$ cat src/rtl/keypad_scanner.sv
// 4x3 keypad scanner: one-hot row strobe, two-flop column synchronizer,
// press/release debounce and a one-cycle key event with a held key code.
module keypad_scanner #(
  parameter int SCAN_DIV     = 4,
  parameter int DEBOUNCE_CYC = 4
) (
  input  logic       FPGA_CLK,
  input  logic       FPGA_RST_BTN,
  input  logic [2:0] KEYPAD_COL,
  output logic [3:0] KEYPAD_ROW,
  output logic       key_valid,
  output logic [3:0] key_code,
  output logic       key_held
);

  localparam int DW = (SCAN_DIV > 1) ? $clog2(SCAN_DIV) : 1;
  localparam int CW = $clog2(DEBOUNCE_CYC + 1);
  localparam logic [DW-1:0] DWELL_LAST = DW'(SCAN_DIV - 1);
  localparam logic [CW-1:0] CNT_LAST   = CW'(DEBOUNCE_CYC - 1);

  typedef enum logic [1:0] {
    ST_SCAN     = 2'd0,
    ST_DEBOUNCE = 2'd1,
    ST_PRESSED  = 2'd2,
    ST_RELEASE  = 2'd3
  } state_e;

  state_e        state_q, state_d;
  logic [3:0]    row_q, row_d;
  logic [DW-1:0] dwell_q, dwell_d;
  logic [CW-1:0] cnt_q, cnt_d;
  logic [2:0]    col_lat_q, col_lat_d;
  logic          valid_q, valid_d;
  logic [3:0]    code_q, code_d;
  logic          held_q, held_d;
  logic [2:0]    col_meta_q, col_s_q;

  // Row one-hot [3]=row0 and column one-hot [2]=col0 to the key code.
  function automatic logic [3:0] decode_key(input logic [3:0] row, input logic [2:0] col);
    logic [3:0] base;
    logic [3:0] idx;
    idx = col[2] ? 4'd0 : (col[1] ? 4'd1 : 4'd2);
    case (row)
      4'b1000: base = 4'd1;
      4'b0100: base = 4'd4;
      4'b0010: base = 4'd7;
      default: base = 4'd0;
    endcase
    if (row == 4'b0001) begin
      decode_key = col[2] ? 4'hE : (col[1] ? 4'h0 : 4'hF);
    end else begin
      decode_key = base + idx;
    end
  endfunction

  // NOTE: every flop uses non-blocking assignment so all registers update
  // together on the edge; blocking here would let col_s_q see the new meta value.
  always_ff @(posedge FPGA_CLK or negedge FPGA_RST_BTN) begin
    if (!FPGA_RST_BTN) begin
      col_meta_q <= 3'b000;
      col_s_q    <= 3'b000;
    end else begin
      col_meta_q <= KEYPAD_COL;
      col_s_q    <= col_meta_q;
    end
  end

  always_ff @(posedge FPGA_CLK or negedge FPGA_RST_BTN) begin
    if (!FPGA_RST_BTN) begin
      state_q   <= ST_SCAN;
      row_q     <= 4'b1000;
      dwell_q   <= '0;
      cnt_q     <= '0;
      col_lat_q <= 3'b000;
      valid_q   <= 1'b0;
      code_q    <= 4'h0;
      held_q    <= 1'b0;
    end else begin
      state_q   <= state_d;
      row_q     <= row_d;
      dwell_q   <= dwell_d;
      cnt_q     <= cnt_d;
      col_lat_q <= col_lat_d;
      valid_q   <= valid_d;
      code_q    <= code_d;
      held_q    <= held_d;
    end
  end

  // NOTE: every signal gets its default before the case, so no path through
  // the block leaves one unassigned and no latch is inferred.
  always_comb begin
    state_d   = state_q;
    row_d     = row_q;
    dwell_d   = dwell_q;
    cnt_d     = cnt_q;
    col_lat_d = col_lat_q;
    valid_d   = 1'b0;
    code_d    = code_q;
    held_d    = held_q;

    case (state_q)
      ST_SCAN: begin
        if (dwell_q == DWELL_LAST) begin
          dwell_d = '0;
          if ($onehot(col_s_q)) begin
            col_lat_d = col_s_q;
            cnt_d     = '0;
            state_d   = ST_DEBOUNCE;
          end else begin
            row_d = {row_q[0], row_q[3:1]};
          end
        end else begin
          dwell_d = dwell_q + 1'b1;
        end
      end

      ST_DEBOUNCE: begin
        if (col_s_q == col_lat_q) begin
          if (cnt_q == CNT_LAST) begin
            state_d = ST_PRESSED;
            valid_d = 1'b1;
            code_d  = decode_key(row_q, col_lat_q);
            held_d  = 1'b1;
          end else begin
            cnt_d = cnt_q + 1'b1;
          end
        end else begin
          // Bounce: rescan the same row from a fresh dwell.
          state_d = ST_SCAN;
          dwell_d = '0;
        end
      end

      ST_PRESSED: begin
        if (col_s_q == 3'b000) begin
          state_d = ST_RELEASE;
          cnt_d   = '0;
        end
      end

      ST_RELEASE: begin
        if (col_s_q != 3'b000) begin
          cnt_d = '0;
        end else if (cnt_q == CNT_LAST) begin
          state_d = ST_SCAN;
          held_d  = 1'b0;
          row_d   = {row_q[0], row_q[3:1]};
          dwell_d = '0;
        end else begin
          cnt_d = cnt_q + 1'b1;
        end
      end

      default: state_d = ST_SCAN;
    endcase
  end

  assign KEYPAD_ROW = row_q;
  assign key_valid  = valid_q;
  assign key_code   = code_q;
  assign key_held   = held_q;

endmodule

$ cat config.mk
export PLATFORM = asap7
export DESIGN_NAME = keypad_scanner
export DESIGN_NICKNAME = d
export VERILOG_FILES = /design/src/rtl/keypad_scanner.sv
export SDC_FILE = /design/constraint.sdc
export NUM_CORES = 1
export LEC_CHECK = 0
export ABC_AREA = 1
export BUFFER_PORTS_ARGS = -buffer_cell BUFx2_ASAP7_75t_R
export CAP_MARGIN = 20
export CORE_MARGIN = 2.5
export CORE_UTILIZATION = 48
export CORNER = BC
export CTS_CLUSTER_SIZE = 30
export DETAILED_ROUTE_END_ITERATION = 8
export PLACE_DENSITY_LB_ADDON = 0.15
export SYNTH_ARGS = -nofsm -noshare
export SYNTH_HDL_FRONTEND = slang
export SYNTH_SLANG_ARGS = --single-unit
$ cat constraint.sdc
# times in ps, capacitances in fF
create_clock -name FPGA_CLK -period 310 [get_ports FPGA_CLK]
set_input_delay 62 -clock FPGA_CLK [delete_from_list [all_inputs] [get_ports FPGA_CLK]]
set_output_delay 62 -clock FPGA_CLK [all_outputs]
set_load 1 [all_outputs]
**After elaboration in Yosys (flattened, before gate mapping)**

Cells that the tools add are included.

- Reductions and logical operators: 13
- Eq/ne operators: 21
- Add/sub/neg operators: 5
- Bitwise operators: 0
- $mul: 0
- Order comparisons: 0
- Divide/modulo/power cells: 0
- Mux-type cells: 40
- Shifts and indexed selects: 0

Operators by type and width:

| kind | number |
|---|---|
| 4-bit 2-to-1 mux | 10 |
| 2-bit 2-to-1 mux | 11 |
| 3-bit 2-to-1 mux | 6 |
| 2-bit inequality test, second input constant | 9 |
| 3-bit one-hot mux with 4 select lines | 1 |
| 5-bit AND reduction | 2 |
| 3-bit one-hot mux with 3 select lines | 1 |
| 2-bit one-hot mux with 4 select lines | 1 |
| 4-bit one-hot mux with 2 select lines | 1 |
| 4-bit AND reduction | 2 |
| 1-bit 2-to-1 mux | 7 |
| 2-bit equality test, second input constant | 3 |
| 2-bit one-hot mux with 3 select lines | 1 |
| 3-bit AND reduction | 2 |
| 6-bit AND reduction | 1 |
| 3-bit nonzero test | 2 |
| 4-bit by 2-bit adder with 4-bit output | 1 |
| 2-bit by 1-bit equality test with 1-bit output, second input constant | 2 |
| 4-bit by 1-bit equality test with 1-bit output, second input constant | 1 |
| 4-bit by 2-bit equality test with 1-bit output, second input constant | 1 |
| 4-bit by 3-bit equality test with 1-bit output, second input constant | 1 |
| 4-bit equality test, second input constant | 1 |
| 2-bit nonzero test | 2 |
| 3-bit by 1-bit adder with 3-bit output, second input constant | 1 |
| 9 further kinds | 9 |

- Memories: 0
- Input port bits: 5
- Logic and storage cells: 89
- Register bits: 26
- RAM bits: 0
- Memory bits (read-only): 0
- Output and inout port bits: 10
- Bits in latches: 0

**Depth between registers and ports, before layout**

Gate-level depths: netlist of run 1.

- Word-level depth: 7
- Depth in mapped cells: 9
- Mapped depth without buffers: 8

**Worst setup path before layout of run 1**

No wires, ideal clock.

- Path type: register to register
- Start: register cnt_q[0]
- End: register row_q[0] (netlist: KEYPAD_ROW[0])
- Required time: 294.5 ps
- Buffers on the path: 0
- Arrival: 165.6 ps
- Slack: 128.9 ps
- Cell stages (with the launch flop): 8
- Cells stage by stage: DFFASRHQNx1 > INVx2 > AND3x1 > INVx4 > OAI21x1 > INVx2 > OR2x2 > OAI21x1

- Cells in the longest elaborated chain, start to end: 3

RTL lines:

| element | line | text |
|---|---|---|
| start: declaration | 31 | `logic [CW-1:0] cnt_q, cnt_d;` |
| start signal: assignment | 82 | `cnt_q <= cnt_d;` |
| 3-bit by 2-bit equality test with 1-bit output | 145 | `end else if (cnt_q == CNT_LAST) begin` |
| 2-bit inequality test (no source line) | -- |  |
| 5-bit AND reduction (no source line) | -- |  |
| end signal: assignment | 80 | `row_q <= row_d;` |
| end: declaration | 29 | `logic [3:0] row_q, row_d;` |

Every way passes these cells.
A chain may end at the register's enable or synchronous reset.

**Worst setup path in the final report of run 1**

- Start: register col_s_q[1]
- End: register cnt_q[1]

- Cells in the longest elaborated chain, start to end: 5
- Elaborated cells on any way between the ends: 12
- Those cells by class: add/sub (2); eq/ne (5); mux (2); reduce/logical (3)

RTL lines:

| element | line | text |
|---|---|---|
| start: declaration | 36 | `logic [2:0] col_meta_q, col_s_q;` |
| start signal: assignment | 64 | `col_s_q <= col_meta_q;` |
| 1-bit by 1-bit adder with 2-bit output (implied by the code) | 106 | `if ($onehot(col_s_q)) begin` |
| 2-bit by 1-bit adder with 2-bit output (implied by the code) | 106 |  |
| 2-bit by 1-bit equality test with 1-bit output | 106 |  |
| 2-bit inequality test (no source line) | -- |  |
| 4-bit AND reduction (no source line) | -- |  |

Several ways; a longest one is shown, not always the timed one.

==> results of run 1 <==
## layer usage
metal	GRT usage, %	part of all wire (%)
M3	7.60	54
M6	0	0
M7	0	0
M4	1.68	9.5
M5	0.689	1.0
M2	6.90	35
## report_power, final
part,internal [mW],switching (mW)
Combinational,0.118,0.188
Clock,0.0153,0.0400
Sequential,0.133,0.0331
Total,0.267,0.262
## area by class of cell
type / instances / area [um^2] / area share [%]
clock buffer: 3 / 0.219 / 0.804
clock inverter: 1 / 0.0729 / 0.268
inverter: 32 / 1.56 / 5.74
multi-input combinational: 109 / 11.9 / 43.6
sequential: 26 / 9.86 / 36.2
tap: 50 / 1.46 / 5.36
tie: 26 / 1.14 / 4.18
timing repair buffer: 14 / 1.02 / 3.75
## flip-flops by register name, summed over array words and instances, names as in the netlist
name and cells:
key_valid 1, col_lat_q 3, col_meta_q 3, cnt_q 3, col_s_q 3, state_q 2, dwell_q 2, KEYPAD_ROW 4
key_code 4, key_held 1
## worst max-delay path: cells and delay by family (launching register included)
kind                   cells  cell delay, ps
AND/OR/NAND/NOR            5              85
flip-flops                 1              65
buffers and inverters      2              30
AO/OA/AOI/OAI              1              10
## cells by family (layout without fill, tap and decap cells)
family | after synthesis | count (layout) | share of synthesized area, %
buffers and inverters | 36 | 50 | 8.40
AND/OR/NAND/NOR | 59 | 59 | 25.3
AO/OA/AOI/OAI | 44 | 44 | 20.4
other | 1 | 26 | 0.184
XOR/XNOR | 6 | 6 | 4.23
flip-flops | 26 | 26 | 41.5
## metrics by stage
stage               cell area (um^2)  total power [mW]
CTS                             27.2             0.530
global route                    27.2             0.549
floorplan                       24.9             0.443
global placement                26.9             0.470
detailed placement              26.9             0.476
finish                          27.2             0.528
## cell usage after synthesis
cell and number:
NOR3x2 1, BUFx4f 1, OA21x2 1, AND3x1 4, NOR2x2 2, XNOR2x2 2
INVx4 2, NAND2x1 11, XOR2x2 1, INVx1 25, XOR2x1 3, INVx2 5
NOR3x1 1, AOI21x1 10, OR4x1 2, AO21x1 9, DFFASRHQNx1 26, OAI21x1 24
NAND2x2 1, BUFx3 2, BUFx6f 1, TIEHIx1 1, AND2x2 10, NOR2x1 21
OR2x2 1, NAND3x1 5
## worst max-delay path by stage
stage / endpoint / depth (start not counted)
detailed placement: cnt_q[1] / 8
global route: cnt_q[0] / 8
CTS: cnt_q[0] / 8
global placement: cnt_q[1] / 8
floorplan: KEYPAD_ROW[0] / 7
finish: cnt_q[1] / 8
==> impl_metrics.tcl, run 1 <==
set metrics [dict create \
    postCtsSetupBuffers 0 \
    vdd_ir_drop_max_mv 3.52 \
    yosysWarnings 1 \
    setup_violations 0 \
    path_cells "NAND2x1 > INVx1 > NAND2x1 > AND2x2 > NOR2x1 > INVx1 > OAI21x1 > NAND2x1" \
    startpoint "col_s_q[1]" \
    vias 1511 \
    grt_use_total_pct 3.51 \
    cts_sinks 26 \
    fill_cells 268 \
    place_hpwl_um 333 \
    detail-route-antenna-nets 0 \
    final_cell_mix "DFFASRHQNx1, TIEHIx1, INVx1, OAI21x1, NOR2x1" \
    io_buffers 14 \
    fin_crit_ps 206 \
    crit_top_cell "NAND2x1" \
    drc 0 \
    stdcell_count 261 \
    fmax_mhz 4850 \
    cts_hold_buf 0 \
    finalWirelength_um 401 \
    hold_depth 1 \
    die_x_um 12.0 \
    maxCapViolations 0 \
    coreArea_um2 47.0 \
    hold_viol 0 \
    slew_headroom_pct 72.4 \
    cp-start-kind "flop" \
    r2r_slack_ps 104 \
    cts_tree "done" \
    wl_m3_um 215 \
    synth_area_um2 23.8 \
    clk_latency_ps 38 \
    cp-end-kind "flop" \
    post-place-ws_ps 113 \
    first_pass_iters 3 \
    cts_root_buffer "BUFx2" \
    areaGrowthSynthToFinish_pct 14.4 \
    grt_overflow 0 \
    gp_congestion 0.545 \
    dp.cells 257 \
    slew_viol_final 0 \
    grt_start_max_net_pins 27 \
    cellPowerDensity_nw_per_um2 19400 \
    die_h_um 12.0 \
    min_to "col_meta_q[0]" \
    outcome "finished, final reports clean" \
    seq_area_frac_synth_pct 41.5 \
    diodes 0 \
    start_util_pct 50.5 \
    cts_max_level 1 \
    drive_gt1_share_pct 20.9 \
    ys_seq_elements 26 \
    synth_top_area_cell "DFFASRHQNx1" \
    worst_pin_slew_ps 88.5 \
    synth_top_area_share_pct 41.5 \
    rows 25 \
    rsz0062_at_grt "no" \
    finClkSkew_ps 4.17 \
    critical-path-max-stage-delay_ps 65 \
    netlist_instances 172 \
    cts_buffer_depth 2 \
    critical_path_class "reg2reg" \
    wire_per_inst_um 1.54 \
    routed_via_density 5.79 \
    ys_types 26 \
    p_leak_nw 12.9 \
    wl_m4_um 38 \
    grt_pass1_wl_um 684 \
    avgSynthCellArea_um2 0.138 \
    r2r.worst_path.cells 8 \
    worstPathMaxFanout 5 \
    reg2reg_from "col_s_q[1]" \
    regToRegEndpoint "cnt_q[1]" \
    cts_buffers 3 \
    final_nets 217 \
    worst_slack_ps 104 \
    hp-start "KEYPAD_COL[0]" \
    final_util_pct 57.8 \
    worstPathArrival_ps 231 \
    hold_slack_ps 18.6 \
    fin_crit_sh_pct 66.5 \
    drt_iter0_markers 32 \
    min_path_type "in2reg" \
    first_global_vias 1433 \
    clk_pin_slew_ps 35 \
    die-area_um2 145 \
    crit_required_ps 334 \
    fin_tns_setup_ps 0 \
    synthTopCellsByArea "DFFASRHQNx1, OAI21x1, NOR2x1" \
    pin_count 15 \
    m2_length_um 142 \
    cts_resized 0 \
    critPathSlowestCell "DFFASRHQNx1" \
]
(Power assumes the default switching activity.)
==> inputs of run 2 (changes only) <==
- clock period: 310 -> 200 ps (I/O delays scaled with it)
==> run 2 against run 1 <==
Largest cell class unchanged. Combinational power is 61% higher. Sequential power increased by 52%. Critical endpoint is now KEYPAD_ROW[0]. Critical path depth decreased by 1. Flip-flop and latch count is the same. Maximum frequency up 6.7%. Global-route usage decreased by 0.20 points. Clock skew grew 0.82 ps.
==> impl_metrics.tcl, run 2 (synthesis gave the netlist of run 1 again) <==
set metrics [dict create \
    slew_viol_final 0 \
    min_path_type "in2async" \
    vias 1470 \
    detail-route-antenna-nets 0 \
    final_util_pct 60.2 \
    clk_latency_ps 39 \
    fin_tns_setup_ps 0 \
    pin_count 15 \
    maxCapViolations 0 \
    path_cells "NAND2x1 > INVx1 > NOR2x1 > NOR2x1 > AOI21x1 > OR2x2 > OAI21x1" \
    setup_violations 0 \
    rows 25 \
    critPathSlowestCell "DFFASRHQNx1" \
    cts_sinks 26 \
    grt_start_max_net_pins 27 \
    cts_buffers 3 \
    cellPowerDensity_nw_per_um2 29500 \
    crit_required_ps 224 \
    finClkSkew_ps 4.99 \
    critical-path-max-stage-delay_ps 61 \
    fmax_mhz 5180 \
    worst_slack_ps 6.88 \
    wire_per_inst_um 1.42 \
    hold_viol 0 \
    coreArea_um2 47.0 \
    worstPathMaxFanout 5 \
    grt_use_total_pct 3.31 \
    place_hpwl_um 321 \
    final_nets 230 \
    outcome "finished, final reports clean" \
    crit_top_cell "NOR2x1" \
    clk_pin_slew_ps 36 \
    p_leak_nw 13.9 \
    dp.cells 263 \
    gp_congestion 0.534 \
    cts_max_level 1 \
    cp-start-kind "flop" \
    post-place-ws_ps 9.60 \
    drive_gt1_share_pct 25.4 \
    cp-end-kind "flop" \
    first_global_vias 1450 \
    die_x_um 12.0 \
    io_buffers 14 \
    final_cell_mix "DFFASRHQNx1, TIEHIx1, INVx1, OAI21x1, NOR2x1" \
    diodes 0 \
    stdcell_count 274 \
    finalWirelength_um 389 \
    die-area_um2 145 \
    critical_path_class "reg2reg" \
    start_util_pct 50.5 \
    cts_root_buffer "BUFx2" \
    cts_tree "done" \
    drc 0 \
    grt_pass1_wl_um 655 \
    cts_buffer_depth 2 \
    cts_resized 0 \
    worst_pin_slew_ps 89.1 \
    drt_iter0_markers 16 \
    slew_headroom_pct 72.1 \
    first_pass_iters 2 \
    rsz0062_at_grt "no" \
    fin_crit_sh_pct 96.6 \
    routed_via_density 5.36 \
    vdd_ir_drop_max_mv 6.64 \
    total_power_mw 0.833 \
    die_h_um 12.0 \
    worstPathArrival_ps 217 \
    areaGrowthSynthToFinish_pct 19.0 \
    grt_overflow 0 \
    fin_crit_ps 193 \
]
-- run 2: metal layers --
metal	track usage, %	vias up	routed length [um]
M7	0	-	0
M6	0	0	0
M5	0.607	0	6
M4	1.68	7	34
M3	7.15	34	205
M2	6.47	821	142
M1	-	608	-
-- run 2: area by class of cell --
cell class,count,area (um^2)
clock buffer,3,0.219
tap,50,1.46
tie,26,1.14
fill,257,18.7
inverter,32,1.56
multi-input combinational,109,11.9
clock inverter,1,0.0729
timing repair buffer,27,2.11
sequential,26,9.86
-- run 2: timing repair --
action | 4_1_cts | 5_1_grt
endpoints found under the hold margin | 3 | 0
setup endpoints to repair | 0 | 10
hold buffers | 3 | 0
setup buffers | 0 | 4
-- run 2: worst paths after layout --
| check | from | to | slack (ps) | cells past startpoint |
|---|---|---|---|---|
| setup / recovery | col_s_q[0] | KEYPAD_ROW[0] | 7 | 7 |
| hold / removal | FPGA_RST_BTN | dwell_q[1] | 8 | 1 |
| setup reg to reg | col_s_q[0] | KEYPAD_ROW[0] | 7 | 7 |
| hold reg to reg | col_meta_q[0] | col_s_q[0] | 32 | 1 |
| max in group asynchronous | FPGA_RST_BTN | KEYPAD_ROW[3] | 144 | 1 |
| min in group FPGA_CLK | KEYPAD_COL[1] | col_meta_q[1] | 8 | 2 |
-- run 2: power by group --
group | total [mW] | internal, mW | switching (mW)
combinational | 0.494 | 0.198 | 0.296
sequential | 0.253 | 0.206 | 0.0472
clock | 0.0858 | 0.0236 | 0.0622
-- run 2: critical path: cells and delay by family (launching register included) --
kind / cells / cell delay [ps]
AO/OA/AOI/OAI: 2 / 29
buffers and inverters: 1 / 14
flip-flops: 1 / 61
AND/OR/NAND/NOR: 4 / 72
-- run 2: stage by stage --
stage | cell area, um^2 | hold slack [ps]
floorplan | 24.9 | 14.2
global placement | 27.4 | 31.0
detailed placement | 27.4 | 31.1
CTS | 27.9 | 7.33
global route | 28.3 | 6.00
finish | 28.3 | 7.84
